`src/rtl/pwm_stream_decoder.sv`:
```
// Recovers the word behind a 1-bit duty-cycle stream by counting high samples
// over 2**CNT_W-cycle windows aligned to the stream's rising edge.
// Optional two-window rounding average: define PWM_DEC_AVG2_EN.
module pwm_stream_decoder #(
  parameter int DATA_W = 32,
  parameter int CNT_W  = 8
) (
  input  logic              clk,
  input  logic              rst_n,
  input  logic              en,
  input  logic              A_in,
  output logic [DATA_W-1:0] O_data,
  output logic              O_valid,
  output logic              O_locked,
  output logic [1:0]        dbg_state_o
);

  localparam logic [1:0] ST_IDLE  = 2'd0;
  localparam logic [1:0] ST_ARM   = 2'd1;
  localparam logic [1:0] ST_COUNT = 2'd2;

  localparam logic [CNT_W-1:0] WIN_LAST = '1;

  logic              sync1_q, s_q, s_d_q;
  logic [1:0]        state_q, state_d;
  logic [CNT_W-1:0]  win_q, win_d;
  logic [CNT_W:0]    ones_q, ones_d;
  logic              rise0_q, rise0_d;
  logic              tog_q, tog_d;
  logic [DATA_W-1:0] data_q, data_d;
  logic              valid_q, valid_d;
  logic              locked_q, locked_d;

  logic              rise, edge_seen;
  logic [CNT_W:0]    ones_sum, pub_val;

`ifdef PWM_DEC_AVG2_EN
  logic [CNT_W:0]    prev_q, prev_d;
  logic              have_prev_q, have_prev_d;
  logic [CNT_W+1:0]  avg_sum;
`endif

  assign rise      = s_q & ~s_d_q;
  assign edge_seen = s_q ^ s_d_q;
  assign ones_sum  = ones_q + {{CNT_W{1'b0}}, s_q};

`ifdef PWM_DEC_AVG2_EN
  assign avg_sum = {1'b0, ones_sum} + {1'b0, prev_q} + {{(CNT_W+1){1'b0}}, 1'b1};
  assign pub_val = have_prev_q ? avg_sum[CNT_W+1:1] : ones_sum;
`else
  assign pub_val = ones_sum;
`endif

  // rise0 records a rising edge on sample 0; tog records any edge on samples
  // 1..WINDOW-1. Together they decide lock / re-arm at each window boundary.
  always_comb begin
    state_d  = state_q;
    win_d    = win_q;
    ones_d   = ones_q;
    rise0_d  = rise0_q;
    tog_d    = tog_q;
    data_d   = data_q;
    valid_d  = 1'b0;
    locked_d = locked_q;
`ifdef PWM_DEC_AVG2_EN
    prev_d      = prev_q;
    have_prev_d = have_prev_q;
`endif
    if (!en) begin
      state_d  = ST_IDLE;
      win_d    = '0;
      ones_d   = '0;
      rise0_d  = 1'b0;
      tog_d    = 1'b0;
      locked_d = 1'b0;
`ifdef PWM_DEC_AVG2_EN
      prev_d      = '0;
      have_prev_d = 1'b0;
`endif
    end else begin
      case (state_q)
        ST_IDLE: state_d = ST_ARM;
        ST_ARM: begin
          if (rise) begin
            state_d  = ST_COUNT;
            locked_d = 1'b1;
            win_d    = {{(CNT_W-1){1'b0}}, 1'b1};
            ones_d   = {{CNT_W{1'b0}}, 1'b1};
            rise0_d  = 1'b1;
            tog_d    = 1'b0;
          end else if (win_q == WIN_LAST) begin
            state_d  = ST_COUNT;
            locked_d = 1'b0;
            win_d    = '0;
            ones_d   = '0;
            rise0_d  = 1'b0;
            tog_d    = 1'b0;
          end else begin
            win_d = win_q + 1'b1;
          end
        end
        ST_COUNT: begin
          if (win_q == WIN_LAST) begin
            valid_d = 1'b1;
            data_d  = DATA_W'(pub_val);
            win_d   = '0;
            ones_d  = '0;
            rise0_d = 1'b0;
            tog_d   = 1'b0;
`ifdef PWM_DEC_AVG2_EN
            prev_d      = ones_sum;
            have_prev_d = 1'b1;
`endif
            if (rise0_q) begin
              locked_d = 1'b1;
            end else if (tog_q | edge_seen) begin
              locked_d = 1'b0;
              state_d  = ST_ARM;
`ifdef PWM_DEC_AVG2_EN
              prev_d      = '0;
              have_prev_d = 1'b0;
`endif
            end else begin
              locked_d = 1'b0;
            end
          end else begin
            win_d  = win_q + 1'b1;
            ones_d = ones_sum;
            if (win_q == '0) rise0_d = rise;
            else             tog_d   = tog_q | edge_seen;
          end
        end
        default: state_d = ST_IDLE;
      endcase
    end
  end

  always_ff @(posedge clk) begin
    if (!rst_n) begin
      sync1_q  <= 1'b0;
      s_q      <= 1'b0;
      s_d_q    <= 1'b0;
      state_q  <= ST_IDLE;
      win_q    <= '0;
      ones_q   <= '0;
      rise0_q  <= 1'b0;
      tog_q    <= 1'b0;
      data_q   <= '0;
      valid_q  <= 1'b0;
      locked_q <= 1'b0;
`ifdef PWM_DEC_AVG2_EN
      prev_q      <= '0;
      have_prev_q <= 1'b0;
`endif
    end else begin
      sync1_q  <= A_in;
      s_q      <= sync1_q;
      s_d_q    <= s_q;
      state_q  <= state_d;
      win_q    <= win_d;
      ones_q   <= ones_d;
      rise0_q  <= rise0_d;
      tog_q    <= tog_d;
      data_q   <= data_d;
      valid_q  <= valid_d;
      locked_q <= locked_d;
`ifdef PWM_DEC_AVG2_EN
      prev_q      <= prev_d;
      have_prev_q <= have_prev_d;
`endif
    end
  end

  assign O_data      = data_q;
  assign O_valid     = valid_q;
  assign O_locked    = locked_q;
  assign dbg_state_o = state_q;

endmodule

```
`config.mk`:
```
export PLATFORM = ihp-sg13g2
export DESIGN_NAME = pwm_stream_decoder
export DESIGN_NICKNAME = d
export VERILOG_FILES = /design/src/rtl/pwm_stream_decoder.sv
export SDC_FILE = /design/constraint.sdc
export NUM_CORES = 1
export LEC_CHECK = 0
export BUFFER_PORTS_ARGS = -buffer_cell sg13g2_buf_2
export CORE_MARGIN = 24
export CORE_UTILIZATION = 25
export DETAILED_ROUTE_END_ITERATION = 8
export HOLD_SLACK_MARGIN = 0.08
export MAX_ROUTING_LAYER = Metal4
export REMOVE_ABC_BUFFERS = 1
export SLEW_MARGIN = 20
export SYNTH_ARGS = -nofsm -noshare
export SYNTH_HDL_FRONTEND = slang
export SYNTH_SLANG_ARGS = --single-unit
```
`constraint.sdc`:
```
create_clock -name clk -period 1.4 [get_ports clk]
set_input_delay 0.35 -clock clk [delete_from_list [all_inputs] [get_ports clk]]
set_output_delay 0.35 -clock clk [all_outputs]
set_load 0.01 [all_outputs]
```
==> flow_summary.yaml, run 1 <==
worst_setup_path:
  crit_buf_inv: 1
  r2r_start: "win_q[0]$_SDFFE_PN0P_"
  path_class: "flop to flop"
  cp-startpoint: "win_q[0]$_SDFFE_PN0P_"
  crit_required_ns: 1.51
  cpMaxStageDelayCell: "dfrbpq_1"
  cp_top_family: "simple AND/OR/NAND/NOR gates"
  start_kind: "flop"
  crit_chain: "and4_1 > nand4_1 > buf_1 > nand2_1 > o21ai_1 > and2_1"
  critPathCaptureType: "flop"
  max_stage_delay_ns: 0.27
  crit_arrival_ns: 1.36
  crit_fanout: 8
detailed_routing:
  wl_metal4_um: 104
  drc: 0
  vias: 1729
  postRouteAntennaNets: 0
  first_pass_iters: 4
  drt_iter0_drc: 101
  wl_metal2_mm: 3.61
  post_drt_via_cell_ratio: 5.40
  wl_per_cell_um: 21.9
  routed.top_layer: "Metal4"
  route.metal3.wl_mm: 3.29
  wirelength_mm: 7.00
global_route:
  gr-total-overflow: 0
  grt_usage: 0.0465
  grt_pass1_vias: 1687
  grt_first_pass_wirelength_mm: 10.7
  grt_start_max_net_pins: 9
  antenna_found_initial: 0
sta:
  hold_ws_ns: 0.264
  min_period_ns: 1.24
  finalMaxSlewViolations: 0
  rsz0062_at_grt: "false"
  fanout_violations: 0
  setup_viol: 0
  slew_headroom: 0.882
  timing.fmax_mhz: 805
  setup_tns_ns: 0
  tightest_slew_ns: 0.296
  clock-skew-final_ns: 0.00652
  hold_viol_final: 0
  fin_crit_sh: 0.888
worst_hold_path:
  hold_class: "flop to flop"
  hold_start: "sync1_q$_SDFF_PN0_"
power_and_ir_drop:
  finalPower_mw: 1.94
  ir_worst_vdd_uv: 3740
  power.density_nw_per_um2: 451
  total_leakage_power_nw: 628
die:
  die_w_um: 170
  taps: 0
  start_util: 0.259
  row_count: 31
  io_pins: 40
  core_area_um2: 14200
  die-area_um2: 28700
  dieHeight_um: 170
synth:
  synthesis.area_um2: 3690
  ys_seq_elements: 35
  postSynthAreaPerCell_um2: 15.1
  synthSimpleGateAreaFrac: 0.254
  synth_comb_area_leader: "simple AND/OR/NAND/NOR gates"
  synth-compound-area-share: 0.140
  ys.flop_type: "dfrbpq_1"
  synth.area.mux_share: 0
  synth_xor_xnor_area_share: 0.0629
  ys_seq_area_frac: 0.464
  syn_inst: 245
  ys_types: 30
  yosysWarningCount: 1
clock_tree:
  root_buffer: "buf_4"
  cts_buffers: 9
  holdBufCountCts: 0
  cts_tree: "built"
  clk_latency_ns: 0.23
  clock-sinks: 35
  path_clk_slew_ns: 0.05
  cts_max_level: 3
  clockBufferDepth: 2
layout:
  final-seq-area_um2: 1710
  final_nets: 321
  syn2layout_area_growth_pct: 16.6
  drive_gt1_frac: 0.0906
  fill_cells: 969
  multi_input_area_um2: 1690
  diodes: 0
placement:
  hpwlAfterDp_mm: 5.51
  placement.io_buffers: 16
  gp_congestion: 0.627
job:
  drv_cap: 0
status:
  status: "finished clean"
-- state kept, by name, indices dropped and copies added (netlist names), 2 cells and up --
| name | cells |
|---|---|
| O_data | 9 |
| ones_q | 9 |
| dbg_state_o | 2 |
| win_q | 8 |
-- final cells by class --
class / count / area share
clock buffers: 9 / 0.0304
clock inverters: 5 / 0.00632
inverters: 2 / 0.00253
multi-input cells: 173 / 0.392
flip-flops and latches: 35 / 0.398
tie cells: 58 / 0.0978
repair buffers: 38 / 0.0729
-- per-stage QoR --
stage | util | instance area (µm²) | worst slack [ns] | cells
floorplan | - | 3830 | -0.133 | 268
CTS | 0.301 | 4290 | 0.115 | 319
global route | 0.302 | 4300 | 0.0206 | 320
detailed placement | 0.290 | 4130 | 0.124 | 305
finish | 0.302 | 4300 | 0.157 | 320
global placement | 0.290 | 4130 | 0.174 | 305
-- what timing repair did --
action | 4_1_cts | 5_1_grt
gates resized for setup | 0 | 1
setup endpoints to repair | 0 | 1
setup buffers | 0 | 1
-- worst paths after layout --
kind                                                to  slack, ns  depth (start not counted)
worst max register to register  O_data[3]$_SDFFE_PN0P_       0.16                          6
worst min-delay path                    s_q$_SDFF_PN0_       0.26                          1
worst max-delay path            O_data[3]$_SDFFE_PN0P_       0.16                          6
worst min register to register          s_q$_SDFF_PN0_       0.26                          1
-- power by group --
group          total (mW)  internal (mW)  switching (mW)
clock network       0.501          0.246           0.254
logic              0.0796         0.0213          0.0584
registers            1.36           1.36         0.00567
total                1.94           1.62           0.318
-- cells by family after synthesis --
family | after synthesis
buffers and inverters | 35
and+or+nand+nor | 103
xor gates and xnor gates | 16
AOI/OAI and AO/OA | 54
DFF | 35
other | 2
-- cells in the final DEF, fill, tap and decap left out, types with 2 or more instances in the layout --
master,count
or3_1,3
and2_1,13
nand2b_1,7
buf_1,20
nand2_1,19
nand3b_1,4
nand4_1,4
nand3_1,4
nor3_1,9
inv_1,7
xor2_1,6
nor4_1,2
nor2b_1,7
a21oi_1,21
a22oi_1,3
tielo,23
o21ai_1,26
tiehi,35
and4_1,5
nor2_1,22
buf_2,17
and3_1,3
a221oi_1,2
xnor2_1,10
buf_4,10
dfrbpq_1,35
-- Yosys cell counts (5+ instances only) --
master    instances  area [µm²]
o21ai_1          26         236
nor3_1            9        81.6
nor2b_1           7        63.5
buf_1            29         210
dfrbpq_1         35        1710
and4_1            5        72.6
xnor2_1          10         145
nand2b_1          7        63.5
nor2_1           22         160
a21oi_1          21         191
xor2_1            6        87.1
nand2_1          19         138
and2_1           13         118
-- worst reg2reg max path: cells and delay by family (launching register included) --
family	cells	stage delay, ns
and+or+nand+nor	4	0.62
DFF	1	0.27
buffers and inverters	1	0.19
AOI/OAI and AO/OA	1	0.05
-- per-layer routing --
metal	track usage	vias up
Metal5	-	-
Metal4	0	0
Metal3	0.0568	38
Metal2	0.0798	753
Metal1	-	938
Note: power is estimated with default switching activity, not from simulation.
==> run 2, diff against run 1 <==
Settings changed: CELL_PAD_IN_SITES_DETAIL_PLACEMENT set to 2, CELL_PAD_IN_SITES_GLOBAL_PLACEMENT set to 2, CORE_ASPECT_RATIO set to 0.7, PLACE_DENSITY_LB_ADDON set to 0.1.
==> run 2 against run 1 <==
Effect of this change: power up 15%; non-clock buffer count up 8; maximum frequency down 1.0%; hold slack worse by 0.0039 ns; highest routed layer unchanged; clock power up 56%; clock-buffer cell count unchanged.
==> flow_summary.yaml, run 2 (synthesis gave the netlist of run 1 again) <==
worst_setup_path:
  crit_fanout: 8
  crit_arrival_ns: 1.31
  max_stage_delay_ns: 0.25
  cp_common_cell: "buf_1"
  crit_chain: "nand4_1 > o21ai_1 > buf_1 > buf_1 > or3_1 > a21oi_1"
  crit_buf_inv: 2
  path_class: "flop to flop"
  cp_top_family: "buffers and inverters"
  ff2ff_setup_slack_ns: 0.14
  critPathCaptureType: "flop"
  start_kind: "flop"
  cpMaxStageDelayCell: "nand4_1"
  crit_required_ns: 1.45
sta:
  setup_viol: 0
  finalMaxSlewViolations: 0
  tightest_slew_ns: 0.272
  timing.fmax_mhz: 796
  slew_headroom: 0.892
  hold_viol_final: 0
  fin_crit_sh: 0.897
  min_period_ns: 1.26
  fanout_violations: 0
  clock-skew-final_ns: 0.00219
detailed_routing:
  postRouteAntennaNets: 0
  post_drt_via_cell_ratio: 5.42
  vias: 1779
  wirelength_mm: 8.52
  drc: 0
  drt_iter0_drc: 79
  wl_per_cell_um: 26.0
  first_pass_iters: 4
die:
  taps: 0
  die_w_um: 193
  dieHeight_um: 150
  die-area_um2: 28900
  start_util: 0.259
  core_area_um2: 14200
  row_count: 26
  io_pins: 40
clock_tree:
  cts_buffers: 9
  clockBufferDepth: 2
  clk_latency_ns: 0.17
  cts_tree: "built"
  root_buffer: "buf_8"
  cts_max_level: 3
  path_clk_slew_ns: 0.03
  clock-sinks: 35
global_route:
  grt_usage: 0.0576
  grt_first_pass_wirelength_mm: 13.1
  grt_start_max_net_pins: 9
  gr-total-overflow: 0
  antenna_found_initial: 0
  grt_pass1_vias: 2021
power_and_ir_drop:
  total_leakage_power_nw: 613
  ir_worst_vdd_uv: 12600
  power.density_nw_per_um2: 503
  finalPower_mw: 2.24
job:
  drv_cap: 0
layout:
  drive_gt1_frac: 0.0976
  final_nets: 329
  stdcell_count: 328
  final_cell_mix: "35 x dfrbpq_1, 35 x tiehi, 26 x o21ai_1, 25 x buf_1, 23 x tielo"
  syn2layout_area_growth_pct: 20.3
  diodes: 0
  final_core_util: 0.312
status:
  status: "finished clean"
placement:
  placed_cells: 312
  hpwlAfterDp_mm: 6.80
  gp_congestion: 0.589
  placement.io_buffers: 16
worst_hold_path:
  hold_class: "flop to flop"
==> run 2: cell types whose count changed in the layout (fill, tap and decap cells not counted) <==
cell,delta
buf_2,+4
buf_8,+9
buf_1,+5
buf_4,-10
==> run 2: worst paths after layout <==
kind,start,endpoint,depth (start not counted)
worst max-delay path,win_q[2]$_SDFFE_PN0P_,ones_q[5]$_SDFFE_PN0P_,6
worst min-delay path,sync1_q$_SDFF_PN0_,s_q$_SDFF_PN0_,1
worst max register to register,win_q[2]$_SDFFE_PN0P_,ones_q[5]$_SDFFE_PN0P_,6
worst min register to register,sync1_q$_SDFF_PN0_,s_q$_SDFF_PN0_,1
==> run 2: stage by stage <==
| step | worst slack (ns) | area, µm² | setup TNS, ns | hold slack, ns |
|---|---|---|---|---|
| global route | -0.0238 | 4440 | -0.0382 | 0.272 |
| detailed placement | 0.154 | 4190 | 0 | 0.254 |
| floorplan | -0.133 | 3830 | -1.03 | 0.249 |
| global placement | 0.178 | 4190 | 0 | 0.255 |
| finish | 0.144 | 4440 | 0 | 0.260 |
| CTS | 0.138 | 4430 | 0 | 0.262 |
==> run 2: what timing repair did <==
item                                   4_1_cts  5_1_grt
setup buffers                                0        2
gates resized for setup                      0        0
endpoints found under the hold margin        0        0
setup endpoints to repair                    0        3
hold buffers                                 0        0
==> run 2: routing by layer <==
layer | up-vias | routed length [µm] | track usage
Metal3 | 6 | 4730 | 0.0830
Metal5 | - | 0 | -
Metal1 | 952 | - | -
Metal4 | 0 | 11 | 0
Metal2 | 821 | 3780 | 0.0821
==> run 2: where the power goes <==
group / switching (mW) / internal [mW]
Clock: 0.299 / 0.482
Sequential: 0.00497 / 1.36
Combinational: 0.0631 / 0.0237
Total: 0.367 / 1.87
==> run 2: cell type report <==
cell class / count / area [µm²]
tie cells: 58 / 421
multi-input cells: 173 / 1690
clock inverters: 5 / 27.2
flip-flops and latches: 35 / 1710
repair buffers: 46 / 372
inverters: 2 / 10.9
clock buffers: 9 / 212
fillers: 1034 / 9800
==> run 3, diff against run 2 <==
Settings changed: RECOVER_POWER set to 50.
==> run 3 against run 2 <==
Effect of this change: setup slack got worse by 0.0010 ns; combinational power decreased by 1%; hold slack about the same; sequential share of layout area increased by 0.22 points; power about the same; clock skew about the same; register-to-register slack about the same; via count decreased by 0.34%; critical path depth unchanged; maximum frequency about the same.
==> flow_summary.yaml, run 3 (synthesis gave the netlist of run 1 again) <==
global_route:
  grt_usage: 0.0576
  grt_first_pass_wirelength_mm: 13.1
  grt_start_max_net_pins: 9
  antenna_found_initial: 0
  grt_pass1_vias: 2021
  gr-total-overflow: 0
clock_tree:
  clk_latency_ns: 0.17
  clock-sinks: 35
  cts_tree: "built"
  cts_buffers: 9
  path_clk_slew_ns: 0.03
  cts_max_level: 3
  clockBufferDepth: 2
  post_cts.repair.setup_buffers: 0
  root_buffer: "buf_8"
  post_cts_resized: 0
  holdBufCountCts: 0
die:
  die_w_um: 193
  core_area_um2: 14200
  dieHeight_um: 150
  start_util: 0.259
  row_count: 26
  taps: 0
  io_pins: 40
  die-area_um2: 28900
sta:
  finalMaxSlewViolations: 0
  slew_headroom: 0.892
  clock-skew-final_ns: 0.00208
  setup_slack_ns: 0.143
  fin_crit_sh: 0.898
  tightest_slew_ns: 0.271
  timing.fmax_mhz: 796
  hold_viol_final: 0
  hold_ws_ns: 0.260
  fanout_violations: 0
  setup_viol: 0
  min_period_ns: 1.26
power_and_ir_drop:
  switching_share: 0.164
  total_leakage_power_nw: 613
  ir_worst_vdd_uv: 12600
  p_int_mw: 1.87
  p_switching_uw: 366
  finalPower_mw: 2.23
  power.density_nw_per_um2: 506
  seq_power_share: 0.612
  p_comb_frac: 0.038
  clkPwrFrac: 0.350
worst_setup_path:
  crit_fanout: 8
  r2r_start: "win_q[2]$_SDFFE_PN0P_"
  crit_required_ns: 1.45
  r2r_end: "ones_q[5]$_SDFFE_PN0P_"
  ff2ff_setup_slack_ns: 0.14
  path_class: "flop to flop"
  start_kind: "flop"
  reg2reg_depth: 6
  critPathCaptureType: "flop"
  crit_arrival_ns: 1.31
placement:
  placement.io_buffers: 16
  hpwlAfterDp_mm: 6.80
  placed_cells: 312
  gp_congestion: 0.589
  dp_slack_ns: 0.154
worst_hold_path:
  hold_class: "flop to flop"
  hold_start: "sync1_q$_SDFF_PN0_"
  whs_path_depth: 1
  worstHoldEndpoint: "s_q$_SDFF_PN0_"
layout:
  final_core_util: 0.310
  syn2layout_area_growth_pct: 19.7
  final_cell_mix: "39 x buf_1, 35 x dfrbpq_1, 35 x tiehi, 26 x o21ai_1, 23 x tielo"
  stdcell_count: 328
  drive_gt1_frac: 0.0549
  final_common_cell: "buf_1"
  diodes: 0
  final_nets: 329
status:
  status: "finished clean"
detailed_routing:
  wirelength_mm: 8.51
  vias: 1773
  wl_per_cell_um: 25.9
  first_pass_iters: 4
  drc: 0
  post_drt_via_cell_ratio: 5.41
  drt_iter0_drc: 79
  postRouteAntennaNets: 0
job:
  drv_cap: 0
[run 3: cell types whose count changed in the layout (fill, tap and decap cells not counted)]
cell,previous run,this run
buf_1,25,39
buf_2,21,7
[run 3: metrics by stage]
step | TNS (ns) | cell area (µm²)
after detailed placement | 0 | 4190
after floorplan | -1.03 | 3830
after global placement | 0 | 4190
final | 0 | 4420
after global routing | -0.0382 | 4420
after CTS | 0 | 4430
[run 3: worst max-delay path, stage by stage (launching register included)]
cell and delay [ns]:
dfrbpq_1 0.23, nand4_1 0.25, o21ai_1 0.15, buf_1 0.21, buf_1 0.14, or3_1 0.09
a21oi_1 0.05
[run 3: how the worst max path moves through the flow]
stage	depth (start not counted)	to	slack [ns]	from
after CTS	5	ones_q[2]$_SDFFE_PN0P_	0.14	win_q[4]$_SDFFE_PN0P_
after global placement	6	ones_q[5]$_SDFFE_PN0P_	0.18	win_q[4]$_SDFFE_PN0P_
after global routing	7	ones_q[1]$_SDFFE_PN0P_	-0.02	win_q[2]$_SDFFE_PN0P_
after detailed placement	5	ones_q[8]$_SDFFE_PN0P_	0.15	win_q[4]$_SDFFE_PN0P_
final	6	ones_q[5]$_SDFFE_PN0P_	0.14	win_q[2]$_SDFFE_PN0P_
after floorplan	4	O_data[0]$_SDFFE_PN0P_	-0.13	dbg_state_o[1]$_SDFFE_PN0P_
[run 3: final cells by class]
class	instances	area [µm²]
clock inverter	5	27.2
multi-input combinational	173	1690
clock buffer	9	212
tie	58	421
inverter	2	10.9
timing repair buffer	46	347
sequential	35	1710
fill	1040	9830
[run 3: routing by layer]
| metal | vias up | wire length (µm) | part of all wire | GRT usage |
|---|---|---|---|---|
| Metal1 | 950 | - | - | - |
| Metal2 | 817 | 3780 | 0.44 | 0.0821 |
| Metal3 | 6 | 4720 | 0.56 | 0.0830 |
| Metal4 | 0 | 11 | 0.0013 | 0 |
| Metal5 | - | 0 | 0 | - |
[run 3: power by group through the flow]
| stage | Clock [mW] | Sequential, mW | Combinational, mW |
|---|---|---|---|
| 2_1_floorplan | 0 | 1.38 | 0.0483 |
| 3_3_place_gp | 0 | 1.38 | 0.0820 |
| 3_5_place_dp | 0 | 1.38 | 0.0820 |
| 4_1_cts | 0.814 | 1.37 | 0.0822 |
| 5_1_grt | 0.861 | 1.37 | 0.0992 |
| 6_report | 0.781 | 1.37 | 0.0859 |
